The PDK used here is IHP SG13G2 with a modified .lib file: the timing, capacitance and power values were changed, while the .lef, .gds and wire RC files are unchanged. All results below are for the modified .lib, and differ from what the original PDK gives.

===== src/rtl/prog_counter_pkg.sv =====
// Shared types and mode encodings for the programmable counter and its users.
package prog_counter_pkg;

  typedef enum logic [1:0] {
    ST_IDLE   = 2'd0,
    ST_RUN    = 2'd1,
    ST_PAUSED = 2'd2
  } state_t;

  localparam logic MODE_ONESHOT  = 1'b0;
  localparam logic MODE_PERIODIC = 1'b1;
  localparam logic DIR_UP        = 1'b0;
  localparam logic DIR_DOWN      = 1'b1;

endpackage


===== src/rtl/tick_prescaler.sv =====
// Clock-enable divider: while enabled, tick fires every divisor+1 cycles.
// The phase freezes when enable is low, so a paused client resumes in phase.
module tick_prescaler #(
  parameter int PRE_W = 8
) (
  input  logic             clk,
  input  logic             reset,
  input  logic             clear,
  input  logic             enable,
  input  logic [PRE_W-1:0] divisor,
  output logic             tick
);

  logic [PRE_W-1:0] cnt_q;

  assign tick = enable && (cnt_q == divisor);

  always_ff @(posedge clk) begin
    if (reset || clear) begin
      cnt_q <= '0;
    end else if (enable) begin
      cnt_q <= tick ? '0 : cnt_q + PRE_W'(1);
    end
  end

endmodule


===== src/rtl/prog_counter.sv =====
// Programmable up/down counter with prescaler, one-shot or auto-reload mode,
// pause/resume, abort, terminal-count pulse and a saturating reload counter.
module prog_counter
  import prog_counter_pkg::*;
#(
  parameter int WIDTH  = 17,
  parameter int PRE_W  = 8,
  parameter int WRAP_W = 8
) (
  input  logic              clk,
  input  logic              reset,
  input  logic              start,
  input  logic              abort,
  input  logic              pause,
  input  logic [WIDTH-1:0]  limit,
  input  logic [PRE_W-1:0]  prescale,
  input  logic              periodic,
  input  logic              down,
  output logic              counting,
  output logic              paused,
  output logic              done,
  output logic [WIDTH-1:0]  count,
  output logic [WRAP_W-1:0] wraps
);

  state_t             state_q, state_d;
  logic [WIDTH-1:0]   count_q, count_d;
  logic [WRAP_W-1:0]  wraps_q, wraps_d;
  logic               done_d;
  logic [WIDTH-1:0]   limit_q, limit_d;
  logic [PRE_W-1:0]   pre_q, pre_d;
  logic               per_q, per_d;
  logic               down_q, down_d;

  logic pre_en, pre_clr, tick;
  logic terminal;
  logic [WIDTH-1:0] reload_val;

  // Prescaler only advances in an active cycle that no control pulse overrides.
  assign pre_en  = (state_q != ST_IDLE) && !pause && !abort && !start;
  assign pre_clr = abort || start;

  tick_prescaler #(.PRE_W(PRE_W)) u_prescaler (
    .clk     (clk),
    .reset   (reset),
    .clear   (pre_clr),
    .enable  (pre_en),
    .divisor (pre_q),
    .tick    (tick)
  );

  assign terminal   = (down_q == DIR_DOWN) ? (count_q == '0) : (count_q == limit_q);
  assign reload_val = (down_q == DIR_DOWN) ? limit_q : '0;

  always_comb begin
    state_d = state_q;
    count_d = count_q;
    wraps_d = wraps_q;
    done_d  = 1'b0;
    limit_d = limit_q;
    pre_d   = pre_q;
    per_d   = per_q;
    down_d  = down_q;

    if (abort) begin
      state_d = ST_IDLE;
      count_d = '0;
    end else if (start) begin
      limit_d = limit;
      pre_d   = prescale;
      per_d   = periodic;
      down_d  = down;
      count_d = (down == DIR_DOWN) ? limit : '0;
      wraps_d = '0;
      state_d = ST_RUN;
    end else if (state_q != ST_IDLE) begin
      if (pause) begin
        state_d = ST_PAUSED;
      end else begin
        // A PAUSED cycle with pause low already behaves as RUN, so resume costs no cycle.
        state_d = ST_RUN;
        if (tick) begin
          if (terminal) begin
            done_d = 1'b1;
            if (per_q == MODE_PERIODIC) begin
              count_d = reload_val;
              if (wraps_q != '1) wraps_d = wraps_q + WRAP_W'(1);
            end else begin
              count_d = '0;
              state_d = ST_IDLE;
            end
          end else begin
            count_d = (down_q == DIR_DOWN) ? count_q - WIDTH'(1) : count_q + WIDTH'(1);
          end
        end
      end
    end
  end

  always_ff @(posedge clk) begin
    if (reset) begin
      state_q  <= ST_IDLE;
      count_q  <= '0;
      wraps_q  <= '0;
      done     <= 1'b0;
      counting <= 1'b0;
      paused   <= 1'b0;
      limit_q  <= '0;
      pre_q    <= '0;
      per_q    <= MODE_ONESHOT;
      down_q   <= DIR_UP;
    end else begin
      state_q  <= state_d;
      count_q  <= count_d;
      wraps_q  <= wraps_d;
      done     <= done_d;
      counting <= (state_d != ST_IDLE);
      paused   <= (state_d == ST_PAUSED);
      limit_q  <= limit_d;
      pre_q    <= pre_d;
      per_q    <= per_d;
      down_q   <= down_d;
    end
  end

  assign count = count_q;
  assign wraps = wraps_q;

endmodule


===== config.mk =====
export PLATFORM = ihp-sg13g2
export DESIGN_NAME = prog_counter
export DESIGN_NICKNAME = d
export VERILOG_FILES = /design/src/rtl/prog_counter_pkg.sv /design/src/rtl/tick_prescaler.sv /design/src/rtl/prog_counter.sv
export SDC_FILE = /design/constraint.sdc
export NUM_CORES = 1
export LEC_CHECK = 0
export BUFFER_PORTS_ARGS = -buffer_cell sg13g2_buf_2
export CAP_MARGIN = 10
export CORE_AREA = 22 22 134 137
export CTS_CLUSTER_DIAMETER = 30
export DETAILED_ROUTE_END_ITERATION = 10
export DIE_AREA = 0 0 156 159
export LIB_FILES = /design/modified/sg13g2_stdcell_typ_1p20V_25C.lib
export PLACE_DENSITY = 0.81
export SETUP_SLACK_MARGIN = 0.02
export SYNTH_ARGS = -nofsm -noshare
export SYNTH_HDL_FRONTEND = slang
export SYNTH_SLANG_ARGS = --single-unit

===== constraint.sdc =====
create_clock -name clk -period 2.75 [get_ports clk]
set_input_delay 0.4125 -clock clk [delete_from_list [all_inputs] [get_ports clk]]
set_output_delay 0.4125 -clock clk [all_outputs]
set_load 0.005 [all_outputs]

===== ihp-sg13g2_excerpts/config.mk =====
# Some lines of ihp-sg13g2/config.mk
# The design's config.mk overrides what is set with ?=.
export DONT_USE_CELLS += \
sg13g2_lgcp_1 \
sg13g2_sighold \
sg13g2_slgcp_1 \
sg13g2_dfrbp_2
export IO_PLACER_V ?= Metal2
export IO_PLACER_H ?= Metal3
export MIN_ROUTING_LAYER    ?= Metal2
export MAX_ROUTING_LAYER    ?= Metal5

===== ihp-sg13g2_excerpts/tech.lef =====
# Some lines of ihp-sg13g2/lef/sg13g2_tech.lef
LAYER Metal1
  TYPE ROUTING ;
  DIRECTION HORIZONTAL ;
  PITCH 0.42 ;
  WIDTH 0.16 ;
END Metal1
LAYER Metal2
  TYPE ROUTING ;
  DIRECTION VERTICAL ;
  PITCH 0.48 ;
  WIDTH 0.20 ;
END Metal2
LAYER Metal3
  TYPE ROUTING ;
  DIRECTION HORIZONTAL ;
  PITCH 0.42 ;
  WIDTH 0.20 ;
END Metal3
LAYER Metal4
  TYPE ROUTING ;
  DIRECTION VERTICAL ;
  PITCH 0.48 ;
  WIDTH 0.20 ;
END Metal4
LAYER Metal5
  TYPE ROUTING ;
  DIRECTION HORIZONTAL ;
  PITCH 0.42 ;
  WIDTH 0.20 ;
END Metal5
# Some lines of ihp-sg13g2/lef/sg13g2_stdcell.lef
SITE CoreSite
  CLASS CORE ;
  SIZE 0.48 BY 3.78 ;
END CoreSite

===== ihp-sg13g2_excerpts/setRC.tcl =====
# Some lines of ihp-sg13g2/setRC.tcl
# Resistance in kohm and capacitance in pF, per um of wire. Final timing uses extracted values instead.
set_layer_rc -layer Metal2 -resistance 2.53519E-03 -capacitance 1.69121E-04
set_layer_rc -layer Metal3 -resistance 1.54329E-03 -capacitance 1.82832E-04
set_layer_rc -layer Metal4 -resistance 6.31424E-04 -capacitance 1.66454E-04
set_layer_rc -layer Metal5 -resistance 6.84051E-04 -capacitance 8.57431E-05
set_wire_rc -signal -resistance 2.07259E-03 -capacitance 1.73072E-04
set_wire_rc -clock -resistance 2.48603E-03 -capacitance 1.44812E-04

===== ihp-sg13g2_excerpts/modified/cells.lib =====
/* modified .lib: these are not the original PDK's values */
/* Excerpt of the modified library that the flow read. It holds, for a selection of cell families,
   the type with the most instances after synthesis (run 1). It also covers part of the worst setup
   path after synthesis (run 1). Some of that path's arcs have their delay table, with only the
   index points near the path's slews and loads. Where several tables fit an arc's edges, the
   slowest sets its delay; tables that set no delay on this path are left out. The other tables are
   samples, cut to their first index points. Everything else is left out. */
/* /design/modified/sg13g2_stdcell_typ_1p20V_25C.lib (modified) */
library (sg13g2_stdcell_typ_1p20V_25C) {
  delay_model : table_lookup;
  capacitive_load_unit (1,pf);
  leakage_power_unit : "1pW";
  time_unit : "1ns";
  voltage_unit : "1V";
  nom_voltage : 1.2;
  power_lut_template (POWER_7x7ds1) {
    variable_1 : input_transition_time;
    variable_2 : total_output_net_capacitance;
  }
  lu_table_template (TIMING_DELAY_7x7ds1) {
    variable_1 : input_net_transition;
    variable_2 : total_output_net_capacitance;
  }
  power_lut_template (passive_POWER_7x1ds1) {
    variable_1 : input_transition_time;
  }
  cell (sg13g2_a21oi_1) {
    area : 9.072;
    cell_leakage_power : 255.284;
    pin (Y) {
      direction : "output";
      function : "!((A1*A2)+B1)";
      max_capacitance : 0.3;
      timing () {
        related_pin : "A1";
        timing_sense : negative_unate;
        timing_type : combinational;
        cell_rise (TIMING_DELAY_7x7ds1) {
          index_1 ("0.0186, 0.0966, 0.174");
          index_2 ("0.001, 0.0234");
          values ( \
            "0.0258006, 0.0982867", \
            "0.0399563, 0.116139", \
            "0.0477051, 0.131149" \
          );
        }
      }
      internal_power () {
        related_pin : "B1";
        rise_power (POWER_7x7ds1) {
          index_1 ("0.0186, 0.0966");
          index_2 ("0.001, 0.0234");
          values ( \
            "0.00189611, 0.00227442", \
            "0.00184585, 0.00206401" \
          );
        }
      }
    }
    pin (A1) {
      direction : "input";
      capacitance : 0.00400851;
    }
    pin (A2) {
      direction : "input";
      capacitance : 0.00405582;
    }
    pin (B1) {
      direction : "input";
      capacitance : 0.00382813;
    }
  }
  cell (sg13g2_and3_1) {
    area : 12.7008;
    cell_leakage_power : 234.659;
    pin (X) {
      direction : "output";
      function : "(A*B*C)";
      max_capacitance : 0.3;
      timing () {
        related_pin : "A";
        timing_sense : positive_unate;
        timing_type : combinational;
        cell_rise (TIMING_DELAY_7x7ds1) {
          index_1 ("0.0186, 0.0966, 0.174");
          index_2 ("0.001, 0.0234");
          values ( \
            "0.0845064, 0.155578", \
            "0.114398, 0.185949", \
            "0.136158, 0.209152" \
          );
        }
      }
    }
    pin (A) {
      direction : "input";
      capacitance : 0.00365144;
    }
    pin (B) {
      direction : "input";
      capacitance : 0.00362075;
    }
    pin (C) {
      direction : "input";
      capacitance : 0.00363237;
    }
  }
  cell (sg13g2_buf_1) {
    area : 7.2576;
    cell_leakage_power : 219.531;
    pin (X) {
      direction : "output";
      function : "A";
      max_capacitance : 0.3;
    }
    pin (A) {
      direction : "input";
      capacitance : 0.00276134;
    }
  }
  cell (sg13g2_buf_2) {
    area : 9.072;
    pin (X) {
      direction : "output";
      function : "A";
      max_capacitance : 0.6;
      timing () {
        related_pin : "A";
        timing_sense : positive_unate;
        timing_type : combinational;
        cell_fall (TIMING_DELAY_7x7ds1) {
          index_1 ("0.0186, 0.0966, 0.174");
          index_2 ("0.001, 0.0468");
          values ( \
            "0.0457858, 0.091926", \
            "0.0729965, 0.120112", \
            "0.0908865, 0.13943" \
          );
        }
      }
    }
    pin (A) {
      direction : "input";
      capacitance : 0.0031955;
    }
  }
  cell (sg13g2_dfrbpq_1) {
    area : 48.9888;
    cell_leakage_power : 1368.18;
    pin (Q) {
      direction : "output";
      function : "IQ";
      max_capacitance : 0.3;
      timing () {
        related_pin : "CLK";
        timing_sense : non_unate;
        timing_type : rising_edge;
        cell_rise (TIMING_DELAY_7x7ds1) {
          index_1 ("0.0186, 0.0966");
          index_2 ("0.001, 0.0234");
          values ( \
            "0.114108, 0.161736", \
            "0.141535, 0.189582" \
          );
        }
      }
    }
    pin (CLK) {
      direction : "input";
      capacitance : 0.00365598;
      internal_power () {
        rise_power (passive_POWER_7x1ds1) {
          index_1 ("0.0186, 0.0966");
          values ( \
            "0.0108259, 0.0104473" \
          );
        }
      }
    }
    pin (D) {
      direction : "input";
      capacitance : 0.0018739;
    }
    pin (RESET_B) {
      direction : "input";
      capacitance : 0.00671439;
    }
    ff (IQ,IQN) {
      clear : "RESET_B'";
      clocked_on : "CLK";
      next_state : "D";
    }
  }
  cell (sg13g2_inv_1) {
    area : 5.4432;
    cell_leakage_power : 95.1348;
    pin (Y) {
      direction : "output";
      function : "!(A)";
      max_capacitance : 0.3;
      timing () {
        related_pin : "A";
        timing_sense : negative_unate;
        timing_type : combinational;
        cell_rise (TIMING_DELAY_7x7ds1) {
          index_1 ("0.0186, 0.0966");
          index_2 ("0.001, 0.0234");
          values ( \
            "0.0189195, 0.0781051", \
            "0.0366467, 0.117189" \
          );
        }
      }
    }
    pin (A) {
      direction : "input";
      capacitance : 0.00384238;
    }
  }
  cell (sg13g2_mux2_1) {
    area : 18.144;
    cell_leakage_power : 598.604;
    pin (X) {
      direction : "output";
      function : "(!S*A0)+(S*A1)";
      max_capacitance : 0.3;
      timing () {
        related_pin : "A0";
        timing_sense : positive_unate;
        timing_type : combinational;
        cell_rise (TIMING_DELAY_7x7ds1) {
          index_1 ("0.0186, 0.0966, 0.174");
          index_2 ("0.001, 0.0234");
          values ( \
            "0.0404365, 0.076582", \
            "0.0586134, 0.0949291", \
            "0.0709826, 0.107755" \
          );
        }
      }
    }
    pin (A0) {
      direction : "input";
      capacitance : 0.00378155;
    }
    pin (A1) {
      direction : "input";
      capacitance : 0.00392307;
    }
    pin (S) {
      direction : "input";
      capacitance : 0.00686842;
    }
  }
  cell (sg13g2_nand2_1) {
    area : 7.2576;
    cell_leakage_power : 216.926;
    pin (Y) {
      direction : "output";
      function : "!(A*B)";
      max_capacitance : 0.3;
      timing () {
        related_pin : "B";
        timing_sense : negative_unate;
        timing_type : combinational;
        cell_fall (TIMING_DELAY_7x7ds1) {
          index_1 ("0.0186, 0.0966, 0.174");
          index_2 ("0.001, 0.0234");
          values ( \
            "0.0276981, 0.101258", \
            "0.0471586, 0.130397", \
            "0.0584372, 0.155124" \
          );
        }
      }
      internal_power () {
        related_pin : "B";
        rise_power (POWER_7x7ds1) {
          index_1 ("0.0186, 0.0966, 0.174");
          index_2 ("0.001, 0.0234");
          values ( \
            "0.00214833, 0.00231082", \
            "0.00198032, 0.00216089", \
            "0.00210844, 0.00209298" \
          );
        }
      }
    }
    pin (A) {
      direction : "input";
      capacitance : 0.00401144;
    }
    pin (B) {
      direction : "input";
      capacitance : 0.00413959;
    }
  }
  cell (sg13g2_nand4_1) {
    area : 10.8864;
    pin (Y) {
      direction : "output";
      function : "!(A*B*C*D)";
      max_capacitance : 0.3;
      timing () {
        related_pin : "D";
        timing_sense : negative_unate;
        timing_type : combinational;
        cell_fall (TIMING_DELAY_7x7ds1) {
          index_1 ("0.0966, 0.174, 0.3294");
          index_2 ("0.001, 0.0234");
          values ( \
            "0.0859473, 0.229088", \
            "0.099935, 0.247614", \
            "0.120467, 0.279672" \
          );
        }
      }
    }
    pin (A) {
      direction : "input";
      capacitance : 0.00399073;
    }
    pin (B) {
      direction : "input";
      capacitance : 0.00418437;
    }
    pin (C) {
      direction : "input";
      capacitance : 0.00421041;
    }
    pin (D) {
      direction : "input";
      capacitance : 0.00416908;
    }
  }
  cell (sg13g2_nor2_1) {
    area : 7.2576;
    cell_leakage_power : 203.992;
    pin (Y) {
      direction : "output";
      function : "!(A+B)";
      max_capacitance : 0.3;
      timing () {
        related_pin : "B";
        timing_sense : negative_unate;
        timing_type : combinational;
        cell_rise (TIMING_DELAY_7x7ds1) {
          index_1 ("0.0186, 0.0966, 0.174");
          index_2 ("0.001, 0.0234");
          values ( \
            "0.0219751, 0.104088", \
            "0.0361573, 0.125977", \
            "0.043818, 0.146598" \
          );
        }
      }
    }
    pin (A) {
      direction : "input";
      capacitance : 0.003588;
    }
    pin (B) {
      direction : "input";
      capacitance : 0.00344449;
    }
  }
  cell (sg13g2_o21ai_1) {
    area : 9.072;
    cell_leakage_power : 298.87;
    pin (Y) {
      direction : "output";
      function : "!((A1+A2)*B1)";
      max_capacitance : 0.3;
      timing () {
        related_pin : "A1";
        timing_sense : negative_unate;
        timing_type : combinational;
        cell_rise (TIMING_DELAY_7x7ds1) {
          index_1 ("0.0186, 0.0966");
          index_2 ("0.001, 0.0234");
          values ( \
            "0.0414417, 0.138649", \
            "0.0591159, 0.15874" \
          );
        }
      }
    }
    pin (A1) {
      direction : "input";
      capacitance : 0.00354013;
    }
    pin (A2) {
      direction : "input";
      capacitance : 0.00350763;
    }
    pin (B1) {
      direction : "input";
      capacitance : 0.00337011;
    }
  }
  cell (sg13g2_or2_1) {
    area : 9.072;
    pin (X) {
      direction : "output";
      function : "(A+B)";
      max_capacitance : 0.3;
      timing () {
        related_pin : "B";
        timing_sense : positive_unate;
        timing_type : combinational;
        cell_fall (TIMING_DELAY_7x7ds1) {
          index_1 ("0.0186, 0.0966");
          index_2 ("0.001, 0.0234, 0.039");
          values ( \
            "0.0524699, 0.091985, 0.113857", \
            "0.071966, 0.112009, 0.134079" \
          );
        }
      }
    }
    pin (A) {
      direction : "input";
      capacitance : 0.00330813;
    }
    pin (B) {
      direction : "input";
      capacitance : 0.00307814;
    }
  }
  cell (sg13g2_or4_1) {
    area : 14.5152;
    cell_leakage_power : 229.602;
    pin (X) {
      direction : "output";
      function : "(A+B+C+D)";
      max_capacitance : 0.3;
    }
    pin (A) {
      direction : "input";
      capacitance : 0.00346772;
    }
    pin (B) {
      direction : "input";
      capacitance : 0.00334618;
    }
    pin (C) {
      direction : "input";
      capacitance : 0.00330228;
    }
    pin (D) {
      direction : "input";
      capacitance : 0.00319227;
    }
  }
  cell (sg13g2_tiehi) {
    area : 7.2576;
    cell_leakage_power : 86.5185;
    pin (L_HI) {
      direction : "output";
      function : "1";
    }
  }
  cell (sg13g2_xnor2_1) {
    area : 14.5152;
    cell_leakage_power : 490.813;
    pin (Y) {
      direction : "output";
      function : "!(A^B)";
      max_capacitance : 0.3;
    }
    pin (A) {
      direction : "input";
      capacitance : 0.00803916;
    }
    pin (B) {
      direction : "input";
      capacitance : 0.00727628;
    }
  }
  cell (sg13g2_xor2_1) {
    area : 14.5152;
    pin (X) {
      direction : "output";
      function : "(A^B)";
      max_capacitance : 0.3;
      timing () {
        related_pin : "B";
        timing_sense : positive_unate;
        timing_type : combinational;
        when : "!A";
        cell_fall (TIMING_DELAY_7x7ds1) {
          index_1 ("0.0186, 0.0966");
          index_2 ("0.001, 0.0234, 0.039");
          values ( \
            "0.0453401, 0.0794506, 0.0991575", \
            "0.0628197, 0.097739, 0.117615" \
          );
        }
      }
    }
    pin (A) {
      direction : "input";
      capacitance : 0.00821574;
    }
    pin (B) {
      direction : "input";
      capacitance : 0.00734392;
    }
  }
}

Results with the modified .lib:
After elaboration in Yosys (flattened, before gate mapping)
Index checks and enable logic that the tools add are counted.

Logic and storage cells: 71. Output and inout port bits: 28. Bits in registers: 65.

Bitwise gates (word level): 3. Reduce and logical (&&, ||, !) cells: 22. Multiplexer cells: 26. Eq/ne operators: 5. Add/subtract/negate cells: 4.

Operators by type and width (number): two-way mux 17 bit (9); two-way mux 8 bit (8); adder 17 x 1 -> 17 bit (second input constant) (1); equality test 17 bit (1); logical NOT 17 bit (1); subtractor 17 x 1 -> 17 bit (second input constant) (1); adder 8 x 1 -> 8 bit (second input constant) (2); nonzero test 2 bit (7); equality test 8 bit (1); two-way mux 2 bit (4); inequality test 8 bit (second input constant) (1); AND reduction 7 bit (1); OR reduction 6 bit (1); two-way mux 1 bit (5); logical AND 1 bit (4); logical NOT 1 bit (3); NOT 1 bit (3); AND reduction 3 bit (1); equality test 2 bit (second input constant) (1); logical OR 1 bit (2); inequality test 2 bit (second input constant) (1); AND reduction 2 bit (1); OR reduction 2 bit (1).

Logic depth before layout (Yosys ltp)
Gate-level depths: netlist (run 1).

Depth in word-level cells: 11. Gate-level depth with buffers: 11. Gate-level depth less buffers: 7.

Cells and area by module
A second synthesis (run 1) with hierarchy kept.

Cells, all modules: 552. Area total of the unflattened synthesis: 7962.9 um^2.

Modules (own cells, without submodules): prog_counter (times used 1, cells an instance 495, area each 7026.7 um^2, seq. area each 2743.4 um^2); tick_prescaler (times used 1, cells an instance 57, area each 936.2 um^2, seq. area each 391.9 um^2).

Worst setup path before layout (run 1)
Ideal clock, no wire load.

Kind: input-to-reg. Start: in start. End: reg u_prescaler.cnt_q[7]. Data required time: 2663 ps. Data arrival time: 1168 ps. Setup slack: 1495 ps. Stages: 8. Path buffers: 1. Cell sequence: buf_2 -> or2_1 -> nor4_1 -> nand4_1 -> nor2_1 -> nand2_1 -> xor2_1 -> nor2_1.

Longest elaborated chain between the ends: 4.

RTL lines: start, declared (RTL line prog_counter.sv:12) `input logic start,`; logical NOT 1 bit (RTL line prog_counter.sv:40) `assign pre_en = (state_q != ST_IDLE) && !pause && !abort && !start;`; logical AND 1 bit (RTL line prog_counter.sv:40); logical AND 1 bit (RTL line tick_prescaler.sv:16) `assign tick = enable && (cnt_q == divisor);`; two-way mux 8 bit (RTL line tick_prescaler.sv:22) `cnt_q <= tick ? '0 : cnt_q + PRE_W'(1);`; end signal, assigned (RTL line tick_prescaler.sv:22); end, declared (RTL line tick_prescaler.sv:14) `logic [PRE_W-1:0] cnt_q;`.

Parallel ways exist; a longest one is shown, timed or not. A chain may end at the register's enable or synchronous reset.

Worst setup path after layout (run 1)
Start: reg count_q[3] (netlist: count[3]). End: reg wraps_q[3] (netlist: wraps[3]).

Longest elaborated chain between the ends: 4.

RTL lines: start, declared (RTL line prog_counter.sv:27) `logic [WIDTH-1:0] count_q, count_d;`; start signal, assigned (RTL line prog_counter.sv:114) `count_q <= count_d;`; equality test 17 bit or logical NOT 17 bit (tied branches) (RTL line prog_counter.sv:52) `assign terminal = (down_q == DIR_DOWN) ? (count_q == '0) : (count_q == limit_q);`; two-way mux 1 bit * (RTL line prog_counter.sv:52); nonzero test 2 bit (no line) *; AND reduction 7 bit (no line) *; end signal, assigned (RTL line prog_counter.sv:115) `wraps_q <= wraps_d;`; end, declared (RTL line prog_counter.sv:28) `logic [WRAP_W-1:0] wraps_q, wraps_d;`.

Mark *: on every way between the ends. The rest lies on a longest branch, timed or not.

Cells and area after synthesis (run 1), for the excerpt's cell types
Cells by type: nand2_1 (number 88, area 638.7 um^2); dfrbpq_1 (number 64, area 3135.3 um^2); a21oi_1 (number 59, area 535.2 um^2); nor2_1 (number 34, area 246.8 um^2); xnor2_1 (number 30, area 435.5 um^2); o21ai_1 (number 26, area 235.9 um^2); buf_1 (number 22, area 159.7 um^2); nand4_1 (number 17, area 185.1 um^2); xor2_1 (number 15, area 217.7 um^2); inv_1 (number 12, area 65.3 um^2); and3_1 (number 11, area 139.7 um^2); buf_2 (number 11, area 99.8 um^2); mux2_1 (number 8, area 145.2 um^2); or4_1 (number 2, area 29.0 um^2); or2_1 (number 2, area 18.1 um^2); tiehi (number 1, area 7.3 um^2); other types (18) (number 101, area 1224.2 um^2); all cells (number 503, area 7518.3 um^2).

Worst setup path after synthesis (run 1), arc by arc
Ideal clock, no wire load.

Kind: input-to-reg. Input arrival: 0.4125 ns.

Arc by arc: buf_2 (timing arc A -> X, edges fall -> fall, input slew 0.0000 ns, fanout 9, load 0.0313 pF, arc delay 0.0697 ns, output arrival 0.4822 ns); or2_1 (timing arc B -> X, edges fall -> fall, input slew 0.0444 ns, fanout 3, load 0.0099 pF, arc delay 0.0747 ns, output arrival 0.5569 ns); nor4_1 (timing arc C -> Y, edges fall -> rise, input slew 0.0294 ns, fanout 4, load 0.0203 pF, arc delay 0.2050 ns, output arrival 0.7619 ns); nand4_1 (timing arc D -> Y, edges rise -> fall, input slew 0.2426 ns, fanout 2, load 0.0106 pF, arc delay 0.1745 ns, output arrival 0.9364 ns); nor2_1 (timing arc B -> Y, edges fall -> rise, input slew 0.1284 ns, fanout 2, load 0.0116 pF, arc delay 0.0844 ns, output arrival 1.0207 ns); nand2_1 (timing arc B -> Y, edges rise -> fall, input slew 0.0790 ns, fanout 1, load 0.0072 pF, arc delay 0.0653 ns, output arrival 1.0860 ns); xor2_1 (timing arc B -> X, edges fall -> fall, input slew 0.0479 ns, fanout 1, load 0.0034 pF, arc delay 0.0555 ns, output arrival 1.1416 ns); nor2_1 (timing arc B -> Y, edges fall -> rise, input slew 0.0257 ns, fanout 1, load 0.0019 pF, arc delay 0.0264 ns, output arrival 1.1680 ns).

Data arrival time: 1.1680 ns. Data required time: 2.6634 ns. Setup slack: 1.4954 ns.

Results with the modified .lib:
==> summary.txt, run 1 <==
Setup TNS - 0 ns
Die Ht - 159 um
Via/cell ratio - 6.38
CTS Root Buffer Type - buf_4
Post-route core utilization - 0.684
WL Metal2 - 8000 um
Antenna viol nets, final - 0
TritonRoute pass-1 iters - 5
First-pass GRT wire length - 24800 um
Post-synth design cell area - 0.00752 mm2
MaxCap Viol Count - 0
Num CTS Buffers - 17
Worst setup margin - 1.29 ns
Core footprint - 0.0127 mm2
CP Buf/Inv Count - 2
Mapped Cells - 503
Ys flop type - dfrbpq_1
RePlAce Congestion - 0.506
Mapped Avg Cell Area - 14.9 um2
Vias in the first global route - 3815
Hold buffer count at CTS - 0
Drt initial violations - 414
Vias - 4046
Die width - 156 um
Leakage dissipation - 512 nW
Ys Warns - 1
Post-CTS Setup Bufs - 0
Post-CTS Resized - 0
IO Port Bufs - 59
CTS tree - built
CP Cell Sequence - nor4_2 -> and3_1 -> buf_1 -> and3_1 -> a21o_1 -> buf_1 -> and2_1 -> nand4_1 -> a21oi_1
Outcome - finished, violations left
Fmax - 685 MHz
DRT Wirelength - 15700 um
Crit-path max FO - 8
Top Ports - 60
Hold Path Class - reg2reg
DRC - 0
Slowest stage delay, CP - 0.20 ns
Max Root-Sink Buffers - 2
Reg clk slew, reported paths - 0.02 ns
Distinct cells, synth - 34
Share of cells above drive strength 1 - 0.128
Starting Density - 0.593
Largest net degree at the start of global routing - 17
Worst-Skew Late Latency - 0.26 ns
Cell Rows - 30
Critical Path AT - 1.63 ns
Clock sink count - 64
H-Tree Depth - 4
Xor-xnor portion of the synthesized cell area - 0.0869
Number of max-fanout violations in the final report - 1
Simple-Gate Fraction of Synth Area - 0.254
Peak supply drop - 3.40 mV
DPL Wire Length - 12400 um
RSZ-0062 raised after global routing - no
Hold Vio Cnt, Final - 0
Pre-CTS setup slack - 1.12 ns
Total grt overflow - 0
Main combinational cell family by area after synthesis - simple AND/OR/NAND/NOR gates
Compound-Gate Fraction of Synth Area - 0.149
Routed len/inst - 24.8 um
N_diodes - 0
Flops & latches, synth - 64
Mux contribution to synthesized area - 0.0193
Initial antenna violation count - 0
Rel. slew slack - 0.873
Synth-to-layout area growth - 15.4%
Sequential fraction of the synthesis area - 0.417
Clock Skew - 0.00241 ns
Finish-stage setup viols - 0
Slowest-stage cell, CP - dfrbpq_1
# Taps - 0
Failing checks - fanout limit
Final slew viol count - 0
Total Nets Final - 668
Critical path type - reg2reg
Final period util - 0.531
Power Dens Cells - 250 mW/mm2
Metal3 wire len - 6450 um
CP top delay family - simple AND/OR/NAND/NOR gates
Metal4 WL post-DR - 1200 um
Die area - 0.0248 mm2
CP endpoint kind - flip-flop
Crit path required time - 2.92 ns
Min Tclk post-route - 1.46 ns
Worst setup SP type - flip-flop
Worst-Margin Slew - 0.318 ns
GRT Overall Usage - 0.0875
## stage by stage
stage	cells	hold slack, ns	instance area [um2]	total power [mW]
after floorplan	566	0.194	7980	1.45
after global placement	617	0.213	8290	1.49
after detailed placement	617	0.217	8290	1.50
after CTS	634	0.222	8680	2.18
after global routing	634	0.232	8680	2.24
final	634	0.221	8680	2.17
## tightest hold or removal path, cell delays in order, from the launching register on
cell and delay [ns]:
dfrbpq_1 0.14, nand2_1 0.03, a21oi_1 0.03
## registers in the layout, indices dropped and copies added, names as in the netlist
| register | count |
|---|---|
| pre_q | 8 |
| u_prescaler.cnt_q | 8 |
| per_q | 1 |
| state_q | 1 |
| count | 17 |
| down_q | 1 |
| paused | 1 |
| counting | 1 |
| limit_q | 17 |
| wraps | 8 |
| done | 1 |
## layer usage
layer,share of wire,up-vias,track usage
Metal2,0.51,1832,0.234
Metal5,0.0045,-,0
Metal1,-,1988,-
Metal3,0.41,218,0.126
Metal4,0.076,8,0.00182
## cells by family (layout without fill, tap and decap cells)
kind of cell | after synthesis | after routing
and+or+nand+nor | 216 | 216
AOI/OAI and AO/OA | 113 | 113
DFF | 64 | 64
buffers and inverters | 56 | 124
xor gates and xnor gates | 45 | 45
muxes | 8 | 8
other | 1 | 64
## final timing paths
path | slack [ns] | endpoint | cells past startpoint | from
setup / recovery | 1.29 | wraps[3] | 9 | count[3]
hold / removal | 0.22 | pre_q[3] | 2 | pre_q[3]
setup reg to reg | 1.29 | wraps[3] | 9 | count[3]
hold reg to reg | 0.22 | pre_q[3] | 2 | pre_q[3]
## power by group
group          total [mW]  switching [mW]  internal [mW]
logic               0.206           0.141         0.0654
clock network       0.675           0.304          0.370
registers            1.29          0.0211           1.27
total                2.17           0.466           1.70
## cell type report
cell class                      instances  area, um2
Clock buffer                           17        392
Sequential cell                        64       3140
Timing Repair Buffer                   95        797
Multi-Input combinational cell        382       3820
Fill cell                             662       4000
Inverter                               12       65.3
Tie cell                               64        464
## cell usage in the layout, fill, tap and decap left out
master and count:
and2_1 9, nor4_2 3, tiehi 64, and3_1 11
a21oi_1 59, buf_2 59, or2_1 2, a221oi_1 9
nand4_1 17, nor3_1 12, o21ai_1 26, or3_1 1
nand3_1 13, mux2_1 8, buf_1 36, inv_1 12
nor2b_1 7, buf_4 1, and4_1 3, nor3_2 1
nor2_2 1, xnor2_1 30, nand2_1 88, xor2_1 15
nor4_1 4, dfrbpq_1 64, a21o_1 5, or4_1 2
nand3b_1 4, a22oi_1 14, nand2b_1 4, nor2_1 34
buf_8 16
## cell usage after synthesis (2+ instances only)
cell type,count,area share
mux2_1,8,0.019
or4_1,2,0.0039
a21oi_1,59,0.071
nand2b_1,4,0.0048
nor4_2,3,0.0087
xnor2_1,30,0.058
nor4_1,4,0.0058
and2_1,9,0.011
nor2_1,34,0.033
nor2b_1,7,0.0084
inv_1,12,0.0087
o21ai_1,26,0.031
nand2_1,88,0.085
nand4_1,17,0.025
buf_4,6,0.012
nand3b_1,4,0.0068
nand3_1,13,0.016
and3_1,11,0.019
xor2_1,15,0.029
or2_1,2,0.0024
and4_1,3,0.0058
a21o_1,5,0.0084
buf_8,4,0.013
a221oi_1,9,0.017
dfrbpq_1,64,0.42
nor3_1,12,0.014
a22oi_1,14,0.020
buf_1,22,0.021
buf_2,11,0.013
No activity file was read; power rests on OpenSTA's default activity.
==> inputs of run 2 (changes only) <==
Settings changed: CORE_AREA 22 22 134 137 to 22 22 143 146, DIE_AREA 0 0 156 159 to 0 0 165 168, PLACE_DENSITY 0.81 to 0.74.
Clock period 2.75 ns to 1.2 ns, I/O delays scaled along.
Results with the modified .lib:
==> summary.txt, run 2 (same netlist as run 1, synthesis figures left out) <==
Crit path required time - 1.36 ns (-1.56 ns)
Setup TNS - 0 ns (unchanged)
WL Metal2 - 8430 um (+5.4%)
GRT Overall Usage - 0.0818 (-0.00570)
Worst setup margin - 0.0885 ns (-1.20 ns)
Die width - 165 um (+5.8%)
N_diodes - 0 (unchanged)
Reg clk slew, reported paths - 0.02 ns (about the same)
Core footprint - 0.0146 mm2 (+15%)
Number of max-fanout violations in the final report - 1 (unchanged)
Sw frac - 0.219 (+0.00390)
Clock Skew - 0.00402 ns (+0.00161 ns)
Final period util - 0.926 (+0.396)
Share of cells above drive strength 1 - 0.139 (+0.0107)
Routed len/inst - 25.0 um (+0.87%)
CTS Root Buffer Type - buf_4
Num CTS Buffers - 17 (unchanged)
First-pass GRT wire length - 25800 um (+3.8%)
Die area - 0.0277 mm2 (+12%)
Hold Worst Slack - 0.0252 ns (-0.196 ns)
# Taps - 0 (unchanged)
Min Tclk post-route - 1.11 ns (-0.348 ns)
Vias in the first global route - 3984 (+4.4%)
Internal Power - 3.92 mW (+130%)
Reg2reg start - count[0]
Antenna viol nets, final - 0 (unchanged)
Total Nets Final - 691 (+3.4%)
Metal3 wire len - 6960 um (+7.9%)
Vias - 4009 (-0.91%)
Non-Filler Instances - 657 (+3.6%)
Power Dens Cells - 565 mW/mm2 (+130%)
DPL Wire Length - 13200 um (+5.8%)
Worst Setup SP - count[0]
H-Tree Depth - 4 (unchanged)
Hold Path Class - in2reg
Critical path type - reg2reg
Final Total Pwr - 5.02 mW (+130%)
Hold path start - reset
Top Ports - 60 (unchanged)
Die Ht - 168 um (+5.7%)
RSZ-0062 raised after global routing - no
Largest net degree at the start of global routing - 17 (unchanged)
Worst setup SP type - flip-flop
Worst-Skew Late Latency - 0.26 ns (about the same)
Hold Vio Cnt, Final - 0 (unchanged)
TritonRoute pass-1 iters - 4 (-1)
Rel. slew slack - 0.865 (-0.00802)
Finish-stage setup viols - 0 (unchanged)
Drt initial violations - 350 (-15%)
Commonest non-fill, non-tap cell in the layout - nand2_1
Logic pwr share - 0.100 (+0.005)
Post-DP Area - 0.00847 mm2 (+2.2%)
Final Cell Area - 0.00889 mm2 (+2.4%)
IO Port Bufs - 59 (unchanged)
Max Root-Sink Buffers - 2 (unchanged)
Via/cell ratio - 6.10 (-4.4%)
Pre-CTS setup slack - 0.0250 ns (-1.10 ns)
CP endpoint kind - flip-flop
Final slew viol count - 0 (unchanged)
Failing checks - fanout limit
DRC - 0 (unchanged)
Clock sink count - 64 (unchanged)
Cell Rows - 32 (+6.7%)
Post-route core utilization - 0.610 (-0.0745)
Total grt overflow - 0 (unchanged)
Critical Path AT - 1.28 ns (-0.35 ns)
Initial antenna violation count - 0 (unchanged)
Peak supply drop - 15.0 mV (+340%)
Worst-Margin Slew - 0.338 ns (+0.0201 ns)
Metal4 WL post-DR - 991 um (-17%)
Crit-path max FO - 7 (-1)
Switching power - 1.10 mW (+140%)
Fmax - 900 MHz (+31%)
MaxCap Viol Count - 0 (unchanged)
RePlAce Congestion - 0.530 (+4.8%)
CTS tree - built
Outcome - finished, violations left
Dpl cells - 638 (+3.4%)
Most frequent cells in the layout - 87 x nand2_1, 65 x buf_2, 64 x dfrbpq_1, 64 x tiehi, 59 x a21oi_1
Synth-to-layout area growth - 18.2%
Fill count - 825 (+25%)
Starting Density - 0.516 (-0.0769)
Sequential Power Share - 0.589 (-0.005)
Leakage dissipation - 668 nW (+30%)
Clock power share - 0.312 (about the same)
DRT Wirelength - 16400 um (+4.5%)
==> run 2: cell types whose count changed in the layout (fill, tap and decap cells not counted), sizes merged <==
cell	before	now
buf	112	135
==> run 2: layout make-up <==
| class | instances | area, um2 | area share |
|---|---|---|---|
| inverter | 12 | 65.3 | 0.00735 |
| tie | 64 | 464 | 0.0523 |
| multi-input combinational | 382 | 3830 | 0.431 |
| clock buffer | 17 | 392 | 0.0441 |
| sequential | 64 | 3140 | 0.353 |
| timing repair buffer | 118 | 998 | 0.112 |
==> run 2: final timing paths <==
path                                   to  slack, ns  cells past startpoint
worst max-delay path            count[13]       0.09                      8
worst max register to register  count[13]       0.09                      8
worst min register to register   wraps[7]       0.21                      2
worst min-delay path             wraps[5]       0.03                      2
==> run 2: layer usage <==
| metal | part of all wire | GRT usage |
|---|---|---|
| Metal4 | 0.060 | 0.00179 |
| Metal3 | 0.42 | 0.126 |
| Metal2 | 0.51 | 0.208 |
| Metal5 | 0.0034 | 0 |
==> run 2: critical path, cell delays in order, from the launching register on <==
cell      delay [ns]
dfrbpq_1        0.16
nor4_2          0.13
and3_1          0.16
and3_1          0.11
a21o_1          0.11
buf_1           0.11
and3_1          0.13
a21oi_1         0.03
a221oi_1        0.09
==> run 2: power by group through the flow <==
stage	sequential [mW]	combinational, mW	clock, mW
after floorplan	2.96	0.359	0
after global placement	2.97	0.476	0
after detailed placement	2.98	0.485	0
after CTS	2.95	0.488	1.60
after global routing	2.96	0.546	1.69
final	2.96	0.500	1.57
==> run 2: repair_timing <==
action,CTS,global route
pin swaps,0,1
gates resized for setup,1,5
gates cloned,0,0
endpoints found under the setup margin,1,13
endpoints found under the hold margin,0,0
setup buffers,0,2
hold buffers,0,0
==> inputs of run 3 (changes only) <==
Settings changed: HOLD_SLACK_MARGIN set to 0.1.
Results with the modified .lib:
==> summary.txt, run 3 (same netlist as run 1, synthesis figures left out) <==
RePlAce Congestion - 0.530 (unchanged)
Fill count - 793 (-3.9%)
RSZ-0062 raised after global routing - no
Final Total Pwr - 5.08 mW (+1.2%)
Slowest stage delay, CP - 0.16 ns (about the same)
Worst-Margin Slew - 0.349 ns (+0.0106 ns)
Largest net degree at the start of global routing - 17 (unchanged)
Hold path start - start
Crit-path max FO - 7 (unchanged)
Clock sink count - 64 (unchanged)
DPL Wire Length - 13200 um (unchanged)
Worst setup margin - 0.0859 ns (-0.00258 ns)
Metal4 WL post-DR - 1100 um (+11%)
Routed len/inst - 24.7 um (-1.2%)
CP Buf/Inv Count - 1 (unchanged)
Switching power - 1.12 mW (+1.7%)
Failing checks - fanout limit
Vias in the first global route - 4104 (+3.0%)
Die Ht - 168 um (unchanged)
Outcome - finished, violations left
Cell Rows - 32 (unchanged)
Pre-CTS setup slack - 0.0250 ns (unchanged)
Commonest non-fill, non-tap cell in the layout - nand2_1
N_diodes - 0 (unchanged)
Worst setup SP type - flip-flop
Drt initial violations - 333 (-4.9%)
Worst-Skew Late Latency - 0.26 ns (about the same)
Via/cell ratio - 6.06 (-0.71%)
Clock power share - 0.310 (-0.002)
Initial antenna violation count - 0 (unchanged)
Most frequent cells in the layout - 87 x nand2_1, 64 x dfrbpq_1, 64 x tiehi, 64 x buf_2, 59 x a21oi_1
CP endpoint kind - flip-flop
R2R Setup Slk - 0.09 ns (about the same)
Final period util - 0.928 (+0.00215)
Internal Power - 3.96 mW (+1.0%)
Number of max-fanout violations in the final report - 1 (unchanged)
Sw frac - 0.220 (+0.00120)
Num CTS Buffers - 17 (unchanged)
Antenna viol nets, final - 0 (unchanged)
H-Tree Depth - 4 (unchanged)
Share of cells above drive strength 1 - 0.130 (-0.00839)
Slowest-stage cell, CP - dfrbpq_1
Max Root-Sink Buffers - 2 (unchanged)
Final Cell Area - 0.00934 mm2 (+5.1%)
Finish-stage setup viols - 0 (unchanged)
Total Nets Final - 718 (+3.9%)
Leakage dissipation - 646 nW (-3.2%)
Die area - 0.0277 mm2 (unchanged)
Post-DP Area - 0.00847 mm2 (unchanged)
IO Port Bufs - 59 (unchanged)
Peak supply drop - 15.3 mV (+1.5%)
Logic pwr share - 0.108 (+0.008)
Crit path required time - 1.36 ns (about the same)
Reg2reg start - count[0]
Top Ports - 60 (unchanged)
# Taps - 0 (unchanged)
Starting Density - 0.516 (unchanged)
Synth-to-layout area growth - 24.2%
Highest metal used - Metal5
Die width - 165 um (unchanged)
CP most frequent cell - and3_1
Metal3 wire len - 7150 um (+2.7%)
Min Tclk post-route - 1.11 ns (+0.00258 ns)
TritonRoute pass-1 iters - 5 (+1)
CP top delay family - simple AND/OR/NAND/NOR gates
Final slew viol count - 0 (unchanged)
Power Dens Cells - 544 mW/mm2 (-3.7%)
DRC - 0 (unchanged)
Hold Vio Cnt, Final - 0 (unchanged)
Hold Path Class - in2reg
Clock Skew - 0.00476 ns (+0.000740 ns)
Non-Filler Instances - 684 (+4.1%)
Critical path type - reg2reg
Rel. slew slack - 0.861 (-0.00423)
CP Cell Sequence - nor4_2 -> and3_1 -> and3_1 -> a21o_1 -> buf_1 -> and3_1 -> a21oi_1 -> a221oi_1
Post-route core utilization - 0.641 (+0.0311)
Post-CTS Setup Bufs - 0 (unchanged)
Vias - 4144 (+3.4%)
CTS tree - built
Hold Worst Slack - 0.121 ns (+0.0959 ns)
Fmax - 898 MHz (-0.23%)
Reg clk slew, reported paths - 0.02 ns (about the same)
CTS Root Buffer Type - buf_4
Core footprint - 0.0146 mm2 (unchanged)
MaxCap Viol Count - 0 (unchanged)
GRT Overall Usage - 0.0844 (+0.00260)
Sequential Power Share - 0.582 (-0.007)
Critical Path AT - 1.28 ns (about the same)
Dpl cells - 638 (unchanged)
Setup TNS - 0 ns (unchanged)
Worst Setup SP - count[0]
WL Metal2 - 8630 um (+2.3%)
First-pass GRT wire length - 26500 um (+3.0%)
Total grt overflow - 0 (unchanged)
DRT Wirelength - 16900 um (+2.8%)
run 3: cell types whose count changed in the layout (fill, tap and decap cells not counted), sizes merged:
cell / change
buf: -2
dlygate4sd3: +29
run 3: routing by layer:
metal / vias to the layer above / global-route usage
Metal3: 200 / 0.128
Metal4: 4 / 0.00179
Metal2: 1855 / 0.218
Metal5: - / 0
Metal1: 2085 / -
run 3: layout make-up:
| cell class | count | area, um2 | share of cell area |
|---|---|---|---|
| clock buffer | 17 | 392 | 0.0420 |
| timing repair buffer | 145 | 1460 | 0.156 |
| inverter | 12 | 65.3 | 0.00699 |
| sequential | 64 | 3140 | 0.336 |
| tie | 64 | 464 | 0.0497 |
| multi-input combinational | 382 | 3830 | 0.410 |
run 3: tightest hold or removal path: stages:
cell and delay [ns]:
buf_2 0.07, nor2_1 0.03, a22oi_1 0.04, a21oi_1 0.04
run 3: repair_timing:
item	4_1_cts	5_1_grt
endpoints found under the setup margin	1	13
resized for setup	1	3
pin swaps	0	3
endpoints found under the hold margin	41	0
hold buffers	29	0
run 3: power groups by stage:
stage,logic (mW),clock network [mW],registers [mW]
floorplan,0.359,0,2.96
global placement,0.476,0,2.97
detailed placement,0.485,0,2.98
CTS,0.539,1.60,2.95
global route,0.598,1.69,2.96
finish,0.549,1.58,2.96
run 3: final timing paths:
check | end | cells past startpoint
worst min-delay path | wraps[6] | 4
worst max-delay path | count[13] | 8
worst max register to register | count[13] | 8
worst min register to register | wraps[7] | 2
